File: src/rtl/fetch_if.sv
`default_nettype none
// ============================================================================
// Module   : fetch_if
// Brief    : Fetch-stage bundle: consumer control, ROM port and IR outputs.
// Revision : 1.0 - initial release
// ============================================================================
interface fetch_if #(
    parameter int PC_W = 8,
    parameter int IW   = 16
);
    logic            stall;
    logic            jmp;
    logic [PC_W-1:0] jmp_target;
    logic [PC_W-1:0] rom_addr;
    logic [IW-1:0]   rom_data;
    logic [IW-1:0]   ir;
    logic [PC_W-1:0] ir_pc;
    logic            ir_valid;
    logic            halted;

    // master: the fetch stage itself
    modport master (
        input  stall, jmp, jmp_target, rom_data,
        output rom_addr, ir, ir_pc, ir_valid, halted
    );

    // slave: decode/control logic plus the program ROM
    modport slave (
        output stall, jmp, jmp_target, rom_data,
        input  rom_addr, ir, ir_pc, ir_valid, halted
    );
endinterface
`default_nettype wire

File: src/rtl/fetch_stage.sv
`default_nettype none
// ============================================================================
// Module   : fetch_stage
// Brief    : PC owner and IR stage hiding the one-cycle synchronous ROM read.
//            Optional HALT opcode stop enabled by macro FETCH_HALT_EN.
// Revision : 1.0 - initial release
// ============================================================================
module fetch_stage #(
    parameter int PC_W     = 8,
    parameter int IW       = 16,
    parameter int RESET_PC = 0
) (
    input  wire logic  clk,
    input  wire logic  rst,
    fetch_if.master    bus
);

    localparam logic [3:0] c_OP_HALT = 4'hF;

    logic [PC_W-1:0] r_pc;
    logic [PC_W-1:0] r_pend_pc;
    logic            r_pend;
    logic [IW-1:0]   r_ir;
    logic [PC_W-1:0] r_ir_pc;
    logic            r_ir_valid;
    logic            r_halted;
    logic            w_halt_hit;
    logic [PC_W-1:0] w_rom_addr;

`ifdef FETCH_HALT_EN
    assign w_halt_hit = r_pend && (bus.rom_data[IW-1:IW-4] == c_OP_HALT);
`else
    assign w_halt_hit = 1'b0;
`endif

    // Stall re-presents the in-flight address so the ROM keeps the same word.
    always_comb begin
        w_rom_addr = r_pc;
        if (bus.jmp) begin
            w_rom_addr = bus.jmp_target;
        end else if (bus.stall) begin
            w_rom_addr = r_pend_pc;
        end
    end

    always_ff @(posedge clk or posedge rst) begin
        if (rst) begin
            r_pc       <= PC_W'(RESET_PC);
            r_pend_pc  <= '0;
            r_pend     <= 1'b0;
            r_ir       <= '0;
            r_ir_pc    <= '0;
            r_ir_valid <= 1'b0;
            r_halted   <= 1'b0;
        end else if (r_halted) begin
            r_ir_valid <= 1'b0;
        end else if (bus.jmp) begin
            // In-flight word is dropped; ir_pc keeps the last presented address.
            r_pend_pc  <= bus.jmp_target;
            r_pend     <= 1'b1;
            r_pc       <= bus.jmp_target + 1'b1;
            r_ir       <= '0;
            r_ir_valid <= 1'b0;
        end else if (!bus.stall) begin
            r_ir       <= bus.rom_data;
            r_ir_pc    <= r_pend_pc;
            r_ir_valid <= r_pend;
            r_pend_pc  <= r_pc;
            r_pend     <= 1'b1;
            r_pc       <= r_pc + 1'b1;
            if (w_halt_hit) begin
                r_halted <= 1'b1;
            end
        end
    end

    assign bus.rom_addr = w_rom_addr;
    assign bus.ir       = r_ir;
    assign bus.ir_pc    = r_ir_pc;
    assign bus.ir_valid = r_ir_valid;
    assign bus.halted   = r_halted;

endmodule
`default_nettype wire

File: src/flat_wrapper.sv
// flat-port wrapper written by rule: the top's interface ports become plain ports
module fetch_stage_flat 
#(
    parameter int PC_W     = 8,
    parameter int IW       = 16,
    parameter int RESET_PC = 0
)
  (clk, rst, bus_stall, bus_jmp, bus_jmp_target, bus_rom_data, bus_rom_addr, bus_ir, bus_ir_pc, bus_ir_valid, bus_halted);
  fetch_if #(.PC_W(PC_W), .IW(IW)) bus_i ();
  input  wire logic clk;
  input  wire logic rst;
  input wire logic [$bits(bus_i.stall)-1:0] bus_stall;
  input wire logic [$bits(bus_i.jmp)-1:0] bus_jmp;
  input wire logic [$bits(bus_i.jmp_target)-1:0] bus_jmp_target;
  input wire logic [$bits(bus_i.rom_data)-1:0] bus_rom_data;
  output wire logic [$bits(bus_i.rom_addr)-1:0] bus_rom_addr;
  output wire logic [$bits(bus_i.ir)-1:0] bus_ir;
  output wire logic [$bits(bus_i.ir_pc)-1:0] bus_ir_pc;
  output wire logic [$bits(bus_i.ir_valid)-1:0] bus_ir_valid;
  output wire logic [$bits(bus_i.halted)-1:0] bus_halted;
  assign bus_i.stall = bus_stall;
  assign bus_i.jmp = bus_jmp;
  assign bus_i.jmp_target = bus_jmp_target;
  assign bus_i.rom_data = bus_rom_data;
  assign bus_rom_addr = bus_i.rom_addr;
  assign bus_ir = bus_i.ir;
  assign bus_ir_pc = bus_i.ir_pc;
  assign bus_ir_valid = bus_i.ir_valid;
  assign bus_halted = bus_i.halted;
  fetch_stage #(.PC_W(PC_W), .IW(IW), .RESET_PC(RESET_PC)) u_core (.clk(clk), .rst(rst), .bus(bus_i));
endmodule
File: config.mk
export PLATFORM = ihp-sg13g2
export DESIGN_NAME = fetch_stage_flat
export DESIGN_NICKNAME = d
export VERILOG_FILES = /design/src/rtl/fetch_if.sv /design/src/rtl/fetch_stage.sv /design/src/flat_wrapper.sv
export SDC_FILE = /design/constraint.sdc
export NUM_CORES = 1
export LEC_CHECK = 0
export ABC_CLOCK_PERIOD_IN_PS = 1100
export BUFFER_PORTS_ARGS = -buffer_cell sg13g2_buf_2
export CAP_MARGIN = 0
export CORE_ASPECT_RATIO = 0.5
export CORE_UTILIZATION = 45
export DETAILED_ROUTE_END_ITERATION = 12
export GPL_TIMING_DRIVEN = 0
export PLACE_DENSITY = 0.74
export SYNTH_ARGS = -nofsm -noshare
export SYNTH_HDL_FRONTEND = slang
export SYNTH_SLANG_ARGS = --single-unit
File: constraint.sdc
create_clock -name clk -period 1.1 [get_ports clk]
set_input_delay 0.165 -clock clk [delete_from_list [all_inputs] [get_ports clk]]
set_output_delay 0.165 -clock clk [all_outputs]
set_load 0.01 [all_outputs]
==> run_results.csv, run 1 <==
group,metric,value,unit
timing,min_period,1.03,ns
global_route,antenna_found_initial,0,
logic_synthesis,synth_cell_type_count,26,
timing,timing.slew.headroom,90.0,%
cts,worst_skew_pair.late_latency,0.23,ns
worst_setup_path,cpMostUsedCell,"buf_2",
cts,clk_path_buf_depth,2,
timing,report.final.setup_viol,0,
logic_synthesis,synth_area,3600,um2
route,initialDrtViolationCount,84,
timing,fin_crit_sh,93.9,%
logic_synthesis,ys_seq_elements,42,
worst_setup_path,reg2reg_from,"u_core.r_pc[1]",
worst_setup_path,path_max_fanout,8,
timing,tightest_slew,0.251,ns
power,p_per_area,761,nW/um2
timing,clock_skew,0.00557,ns
logic_synthesis,ys_warn_count,1,
layout,drive_above_1_share,31.3,%
placed_design,dp_hpwl,5.63,mm
timing,hold_viol,0,
run,cap_violations,0,
worst_setup_path,critical_path_class,"in -> out",
logic_synthesis,syn_area_per_cell,18.5,um2
worst_setup_path,critPathLaunch,"bus_jmp",
timing,slew_viol_final,0,
worst_setup_path,critPathCaptureType,"output pin",
floorplan,fp-row-count,16,
run_status,status,"finished, final reports clean",
route,num_vias,1582,
floorplan,die_w,161,um
logic_synthesis,syn_nets,223,
global_route,grt_pass1_wl,11.4,mm
worst_setup_path,crit_end,"bus_rom_addr[4]",
timing,drv_fanout,0,
power,max-vdd-ir-drop,7.75,mV
logic_synthesis,synth_flop_cell,"dfrbpq_1",
layout,syn_to_final_growth,26.2,%
floorplan,ios,62,
cts,cts_tree,"built",
route,vias_per_cell,5.49,
timing,whs,0.110,ns
global_route,overflow,0,
placed_design,io_buffer_count,59,
route,drc,0,
logic_synthesis,syn_inst,195,
placed_design,routabilityCongestion,0.490,
worst_setup_path,cp_slowest_cell,"buf_4",
worst_setup_path,cp.depth,8,
route,ant_nets,0,
worst_setup_path,cp_top_family,"buffers and inverters",
timing,fmax,968,MHz
worst_setup_path,crit_buf_inv,6,
floorplan,taps,0,
route,drt_pass1_iterations,4,
worst_setup_path,worstPathRequired,0.94,ns
worst_setup_path,path_cells,"buf_2, buf_8, buf_4, buf_2, buf_8, nand2_1, o21ai_1, buf_2",
layout,num_antenna_cells,0,
cts,clkTransAtPathRegs,0.05,ns
route,wirelength,7.17,mm
cts,cts_root_buf,"buf_4",
global_route,grt_usage,6.49,%
worst_setup_path,worstReg2RegEnd,"u_core.r_pc[7]",
layout,nets,312,
worst_setup_path,cp_data_arrival_time,0.87,ns
power,p_leak,221,nW
floorplan,die_area,15900,um2
logic_synthesis,ys_seq_area_share,57.2,%
floorplan,start_util,47.3,%
cts,cts_buffers,9,
global_route,grt_max_degree,9,
floorplan,coreArea,7610,um2
global_route,grt_pass1_vias,1711,
worst_setup_path,max_stage_delay,0.11,ns
worst_setup_path,r2r_cells,5,
cts,cts.htree.levels,3,
hold_path,min_path_type,"in -> reg",
layout,fillCellCount,402,
route,wl_per_cell,24.9,um
worst_setup_path,reg2reg_slack,0.11,ns
timing,rsz0062_at_grt,"true",
worst_setup_path,crit_path_start_kind,"input pin",
layout,post-route-util,59.7,%
floorplan,dieHeight,98.2,um
cts,cts.sinks,42,
==> sequential cells by signal, summed over array words and instances (netlist names) <==
register / cells
u_core.r_pc: 8
u_core.r_pend_pc: 8
u_core.r_pend: 1
u_core.bus.ir_valid: 1
u_core.bus.ir_pc: 8
u_core.bus.ir: 16
==> per-stage QoR <==
| step | cells | TNS [ns] | worst slack, ns | instance area, um2 | power [mW] |
|---|---|---|---|---|---|
| after global routing | 288 | -0.00254 | -0.00215 | 4540 | 3.61 |
| final | 288 | 0 | 0.0666 | 4540 | 3.45 |
| after CTS | 287 | 0 | 0.00542 | 4480 | 3.47 |
| after global placement | 254 | 0 | 0.0471 | 4140 | 2.77 |
| after floorplan | 195 | 0 | 0.220 | 3600 | 2.59 |
| after detailed placement | 272 | -2.63 | -0.218 | 4270 | 2.80 |
==> synth_stat cells, drive strengths merged (3+ instances only) <==
library cell	n	area share, %
nor3	3	0.76
xor2	5	2.0
dfrbpq	42	57
mux2	15	7.6
nor2	5	1.1
inv	3	0.45
a21oi	27	7.0
o21ai	10	2.5
nand2	31	6.5
nand2b	20	5.0
xnor2	5	2.0
nor2b	10	2.6
buf	12	3.0
==> how the worst min path moves through the flow <==
stage                                start                end  slack, ns  depth (start not counted)
after floorplan            bus_rom_data[0]   u_core.bus.ir[0]       0.28                          2
after global placement    u_core.bus.ir[9]   u_core.bus.ir[9]       0.28                          2
after detailed placement  u_core.bus.ir[9]   u_core.bus.ir[9]       0.29                          2
after CTS                  bus_rom_data[3]   u_core.bus.ir[3]        0.1                          3
after global routing      bus_rom_data[15]  u_core.bus.ir[15]       0.09                          3
final                      bus_rom_data[3]   u_core.bus.ir[3]       0.11                          3
==> metal layers <==
metal	global-route usage, %	wire length, um	vias to the layer above
Metal5	0	0	-
Metal2	16.6	3900	703
Metal4	0	117	0
Metal1	-	-	861
Metal3	10.3	3150	18
==> placed cells by master, fill, tap and decap left out <==
master,synthesis,layout
nand2b_1,20,20
nor2b_1,9,8
nand2_1,29,29
xor2_1,5,5
nor2_1,4,4
nor2b_2,1,2
nor4_2,1,1
buf_4,0,13
mux2_1,15,15
nor2_2,1,1
inv_2,0,1
buf_1,9,17
buf_8,1,5
a21o_1,1,1
nor3_1,3,3
and2_1,1,1
dfrbpq_1,42,42
o21ai_1,10,10
a21oi_1,26,26
and4_1,1,1
tielo,1,1
a21oi_2,1,1
xnor2_1,5,5
buf_2,2,64
inv_1,3,8
nand2_2,2,2
a22oi_1,1,1
or2_1,1,1
==> cells by family (layout without fill, tap and decap cells) <==
group | after synthesis | after routing | synth area share [%]
compound gates | 39 | 39 | 10.1
flops | 42 | 42 | 57.2
buf+inv | 15 | 108 | 3.43
xor+xnor | 10 | 10 | 4.03
simple gates | 73 | 73 | 17.5
mux | 15 | 15 | 7.56
other cells | 1 | 1 | 0.202
==> final cells by class <==
type	instances	area (um2)	share of cell area, %
Buffer	12	129	2.84
Clock buffer	9	131	2.88
Clock inverter	6	32.7	0.719
Inverter	3	18.1	0.400
Multi-Input combinational cell	137	1420	31.2
Sequential cell	42	2060	45.3
Tie cell	1	7.26	0.160
Timing Repair Buffer	78	751	16.5
==> worst register-to-register path, stage delays in order, from the launching register on <==
cell and delay (ns):
dfrbpq_1 0.22, and2_1 0.12, a21oi_2 0.12, nor4_2 0.17
xor2_1 0.14, mux2_1 0.11
==> what timing repair did <==
item | 4_1_cts | 5_1_grt
hold buffers | 0 | 0
setup buffers | 0 | 1
gates resized for setup | 15 | 8
endpoints found under the setup margin | 8 | 8
pin swaps | 0 | 2
==> power by group <==
part	internal, mW	switching, mW
clock	0.317	0.345
sequential	2.25	0.0605
combinational	0.261	0.225
Power figures use the tool's default switching activity.
==> run 2, diff against run 1 <==
- CORE_UTILIZATION: 45 -> 42
- PLACE_DENSITY: 0.74 -> 0.7
==> run 2 against run 1 <==
Against the previous run: clock power up 0.9%; final area grew 1.8%; first-iteration DRC count down 9.5%; sequential power about the same; via count rose by 3.0%; routed wire length grew 5.3%; hold slack gained 0.0018 ns; total power up 0.78%; fmax is 1.5% lower; core utilization fell by 1.2 points; count of clock-buffer cells in the layout did not move; highest routed layer unchanged.
==> run_results.csv, run 2 (same netlist as run 1, synthesis figures left out) <==
group,metric,value,unit
power,total_power,3.48,mW
layout,instances_no_fill,294,
worst_setup_path,worstPathRequired,1.22,ns
layout,largest_reg_flops,16,
floorplan,coreArea,7900,um2
placed_design,dpl.cell_count,272,
cts,clk_path_buf_depth,2,
cts,worst_skew_pair.late_latency,0.23,ns
floorplan,taps,0,
route,drc,0,
worst_setup_path,critical_path_class,"in -> reg",
power,p_per_area,753,nW/um2
cts,clkTransAtPathRegs,0.04,ns
global_route,antenna_found_initial,0,
timing,clock_skew,0.00330,ns
route,wl_per_cell,25.7,um
route,ant_nets,0,
floorplan,die_w,166,um
cts,cts_tree,"built",
floorplan,start_util,45.6,%
floorplan,ios,62,
cts,cts.htree.levels,3,
route,vias_per_cell,5.54,
run,cap_violations,0,
route,drt_pass1_iterations,4,
cts,cts_root_buf,"buf_4",
worst_setup_path,critPathCaptureType,"flip-flop",
hold_path,min_path_type,"in -> reg",
global_route,grt_max_degree,9,
route,wirelength,7.55,mm
timing,fmax,953,MHz
route,initialDrtViolationCount,76,
power,max-vdd-ir-drop,7.01,mV
placed_design,placedInstanceArea,4270,um2
placed_design,dp_hpwl,5.82,mm
layout,nets,318,
timing,tightest_slew,0.259,ns
layout,drive_above_1_share,31.3,%
layout,mostFrequentLayoutCell,"buf_2",
placed_design,io_buffer_count,59,
timing,hold_viol,0,
run_status,status,"finished, final reports clean",
timing,slew_viol_final,0,
timing,timing.slew.headroom,89.7,%
floorplan,fp-row-count,16,
floorplan,die_area,16700,um2
cts,cts_buffers,9,
global_route,grt_pass1_vias,1741,
cts,cts.sinks,42,
global_route,grt_pass1_wl,11.7,mm
timing,fin_crit_sh,95.4,%
timing,min_period,1.05,ns
layout,final_cell_mix,"65 x buf_2, 42 x dfrbpq_1, 29 x nand2_1",
worst_setup_path,cp_data_arrival_time,1.17,ns
worst_setup_path,path_max_fanout,8,
worst_setup_path,crit_path_start_kind,"input pin",
global_route,overflow,0,
power,p_leak,233,nW
timing,drv_fanout,0,
global_route,grt_usage,6.45,%
layout,stdcell_area,4620,um2
layout,syn_to_final_growth,28.4,%
timing,whs,0.111,ns
timing,report.final.setup_viol,0,
cts,cts-hold-fix-buffers,0,
placed_design,routabilityCongestion,0.496,
route,num_vias,1629,
floorplan,dieHeight,100,um
layout,num_antenna_cells,0,
## run 2: power by group
part / internal, mW / total, mW / switching (mW)
Sequential: 2.25 / 2.31 / 0.0605
Clock: 0.317 / 0.668 / 0.351
Combinational: 0.275 / 0.507 / 0.233
Total: 2.84 / 3.48 / 0.644
## run 2: worst max-delay path, cell delays in order
cell and delay (ns):
buf_2 0.07, buf_8 0.09, buf_2 0.08, buf_4 0.11, a21oi_1 0.08, o21ai_1 0.15, buf_1 0.11, buf_1 0.07
buf_1 0.06, buf_1 0.06, buf_1 0.06, buf_1 0.06
## run 2: path summary, 6_finish.rpt
| kind | from | to | slack (ns) | cells after the start |
|---|---|---|---|---|
| setup / recovery | bus_stall | u_core.r_pend_pc[6] | 0.05 | 12 |
| hold reg to reg | u_core.bus.ir[15] | u_core.bus.ir[15] | 0.30 | 2 |
| min in group asynchronous | rst | u_core.bus.ir[9] | 0.29 | 3 |
| setup reg to reg | u_core.r_pc[6] | u_core.r_pend_pc[6] | 0.08 | 9 |
| max in group asynchronous | rst | u_core.r_pc[5] | 0.48 | 4 |
| hold / removal | bus_rom_data[15] | u_core.bus.ir[15] | 0.11 | 3 |
## run 2: area by class of cell
cell class | instances | area [um2]
Buffer | 12 | 145
Clock buffer | 9 | 131
Clock inverter | 6 | 32.7
Fill cell | 425 | 3270
Inverter | 3 | 18.1
Multi-Input combinational cell | 137 | 1420
Sequential cell | 42 | 2060
Tie cell | 1 | 7.26
Timing Repair Buffer | 84 | 815
## run 2: what timing repair did
item,4_1_cts,5_1_grt
endpoints found under the hold margin,0,0
setup endpoints to repair,8,8
gates resized for setup,16,12
pin swaps,0,2
setup buffers,0,7
## run 2: stage by stage
stage | setup WS (ns) | setup TNS [ns] | utilization (%)
floorplan | 0.220 | 0 | -
global placement | 0.0414 | 0 | 52.4
detailed placement | -0.218 | -2.59 | 54.0
CTS | 0.0103 | 0 | 56.8
global route | -0.0136 | -0.0263 | 58.5
finish | 0.0507 | 0 | 58.5
## run 2: metal layers
layer   track usage (%)  vias up  wire length, um
Metal1                -      874                -
Metal3             10.1       23             3360
Metal5                0        -                0
Metal2             16.8      732             4100
Metal4                0        0               93
==> run 3, diff against run 2 <==
- PLACE_DENSITY: 0.7 -> unset
- PLACE_DENSITY_LB_ADDON: unset -> 0.12
==> run 3 against run 2 <==
Against the previous run: global-route usage rose by 0.12 points; hold slack improved by 0.0033 ns; fmax fell by 0.68%; critical path type is now in -> out; final area fell by 1.0%; non-clock buffer count fell by 6; largest cell class unchanged.
==> run_results.csv, run 3 (same netlist as run 1, synthesis figures left out) <==
group,metric,value,unit
global_route,grt_pass1_wl,11.9,mm
route,wl_per_cell,26.0,um
layout,fillCellCount,442,
cts,cts_buffers,9,
run_status,status,"finished, final reports clean",
timing,slew_viol_final,0,
layout,drive_above_1_share,32.6,%
timing,setup_ws,0.0435,ns
worst_setup_path,critPathCaptureType,"output pin",
floorplan,ios,62,
cts,cts-hold-fix-buffers,0,
global_route,grt_pass1_vias,1821,
power,p_per_area,760,nW/um2
placed_design,io_buffer_count,59,
floorplan,taps,0,
layout,largest_reg_flops,16,
route,wirelength,7.48,mm
timing,min_period,1.06,ns
route,initialDrtViolationCount,112,
floorplan,coreArea,7900,um2
cts,worst_skew_pair.late_latency,0.23,ns
timing,report.final.setup_viol,0,
timing,drv_fanout,0,
power,max-vdd-ir-drop,8.52,mV
cts,cts_root_buf,"buf_4",
floorplan,die_w,166,um
timing,fmax,947,MHz
route,drc,0,
worst_setup_path,path_max_fanout,8,
placed_design,dp_hpwl,5.96,mm
cts,clkTransAtPathRegs,0.04,ns
timing,tightest_slew,0.255,ns
layout,nets,312,
layout,mostFrequentLayoutCell,"buf_2",
worst_setup_path,cp_data_arrival_time,0.89,ns
worst_setup_path,critical_path_class,"in -> out",
power,p_leak,234,nW
worst_setup_path,worstPathRequired,0.94,ns
run,cap_violations,0,
global_route,overflow,0,
hold_path,min_path_type,"in -> reg",
timing,hold_viol,0,
layout,final_cell_mix,"64 x buf_2, 40 x dfrbpq_1, 29 x nand2_1",
global_route,grt_usage,6.57,%
cts,cts.htree.levels,3,
route,ant_nets,0,
timing,rsz0062_at_grt,"true",
timing,clock_skew,0.00643,ns
floorplan,dieHeight,100,um
global_route,grt_max_degree,9,
layout,num_antenna_cells,0,
cts,cts_tree,"built",
route,num_vias,1602,
placed_design,post-place-ws,-0.228,ns
floorplan,die_area,16700,um2
global_route,antenna_found_initial,0,
cts,clk_path_buf_depth,2,
worst_setup_path,crit_path_start_kind,"input pin",
route,vias_per_cell,5.56,
power,total_power,3.48,mW
floorplan,start_util,45.6,%
floorplan,fp-row-count,16,
cts,cts.sinks,42,
timing,fin_crit_sh,96.0,%
route,drt_pass1_iterations,4,
placed_design,routabilityCongestion,0.510,
layout,syn_to_final_growth,27.1,%
timing,timing.slew.headroom,89.8,%
[run 3: cell type report]
cell class | count | area, um2 | share of cell area [%]
clock buffers | 9 | 131 | 2.86
multi-input cells | 137 | 1420 | 31.0
inverters | 3 | 18.1 | 0.397
repair buffers | 78 | 771 | 16.9
flip-flops and latches | 42 | 2060 | 45.1
tie cells | 1 | 7.26 | 0.159
plain buffers | 12 | 134 | 2.94
clock inverters | 6 | 32.7 | 0.714
[run 3: path summary, 6_finish.rpt]
kind	from	end	slack, ns	depth (start not counted)
worst min register to register	u_core.bus.ir[4]	u_core.bus.ir[4]	0.30	2
worst max-delay path	bus_jmp	bus_rom_addr[3]	0.04	8
worst max register to register	u_core.r_pc[2]	u_core.r_pc[6]	0.12	5
min in group asynchronous	rst	u_core.r_pend_pc[5]	0.27	3
max in group asynchronous	rst	u_core.r_pc[1]	0.38	4
worst min-delay path	bus_rom_data[4]	u_core.bus.ir[4]	0.11	3
[run 3: per-layer routing]
layer   up-vias  routed length, um  track usage [%]  share of wire [%]
Metal1      857                  -                -                  -
Metal2      743               3850             15.8                 51
Metal3        2               3630             11.2                 49
Metal4        0                  4                0              0.053
Metal5        -                  0                0                  0
[run 3: timing repair]
action / CTS / global route
pin swaps: 0 / 2
endpoints found under the setup margin: 8 / 8
gates resized for setup: 15 / 15
setup buffers: 0 / 1
[run 3: worst max-delay path: stages]
cell and delay [ns]:
buf_2 0.09, buf_8 0.09, buf_4 0.11, buf_4 0.11, buf_8 0.08, nand2_1 0.06
o21ai_1 0.06, buf_2 0.12
[run 3: power by group]
| group | switching [mW] | internal, mW |
|---|---|---|
| Sequential | 0.0621 | 2.25 |
| Combinational | 0.228 | 0.268 |
| Clock | 0.352 | 0.317 |
[run 3: metrics by stage]
stage / hold slack, ns / instances / setup TNS (ns) / util (%) / area [um2]
2_1_floorplan: 0.280 / 195 / 0 / - / 3600
3_3_place_gp: 0.282 / 254 / 0 / 52.4 / 4140
3_5_place_dp: 0.290 / 272 / -2.55 / 54.0 / 4270
4_1_cts: 0.109 / 287 / -0.0110 / 56.7 / 4480
5_1_grt: 0.0963 / 288 / -0.0815 / 57.9 / 4570
6_report: 0.115 / 288 / 0 / 57.9 / 4570
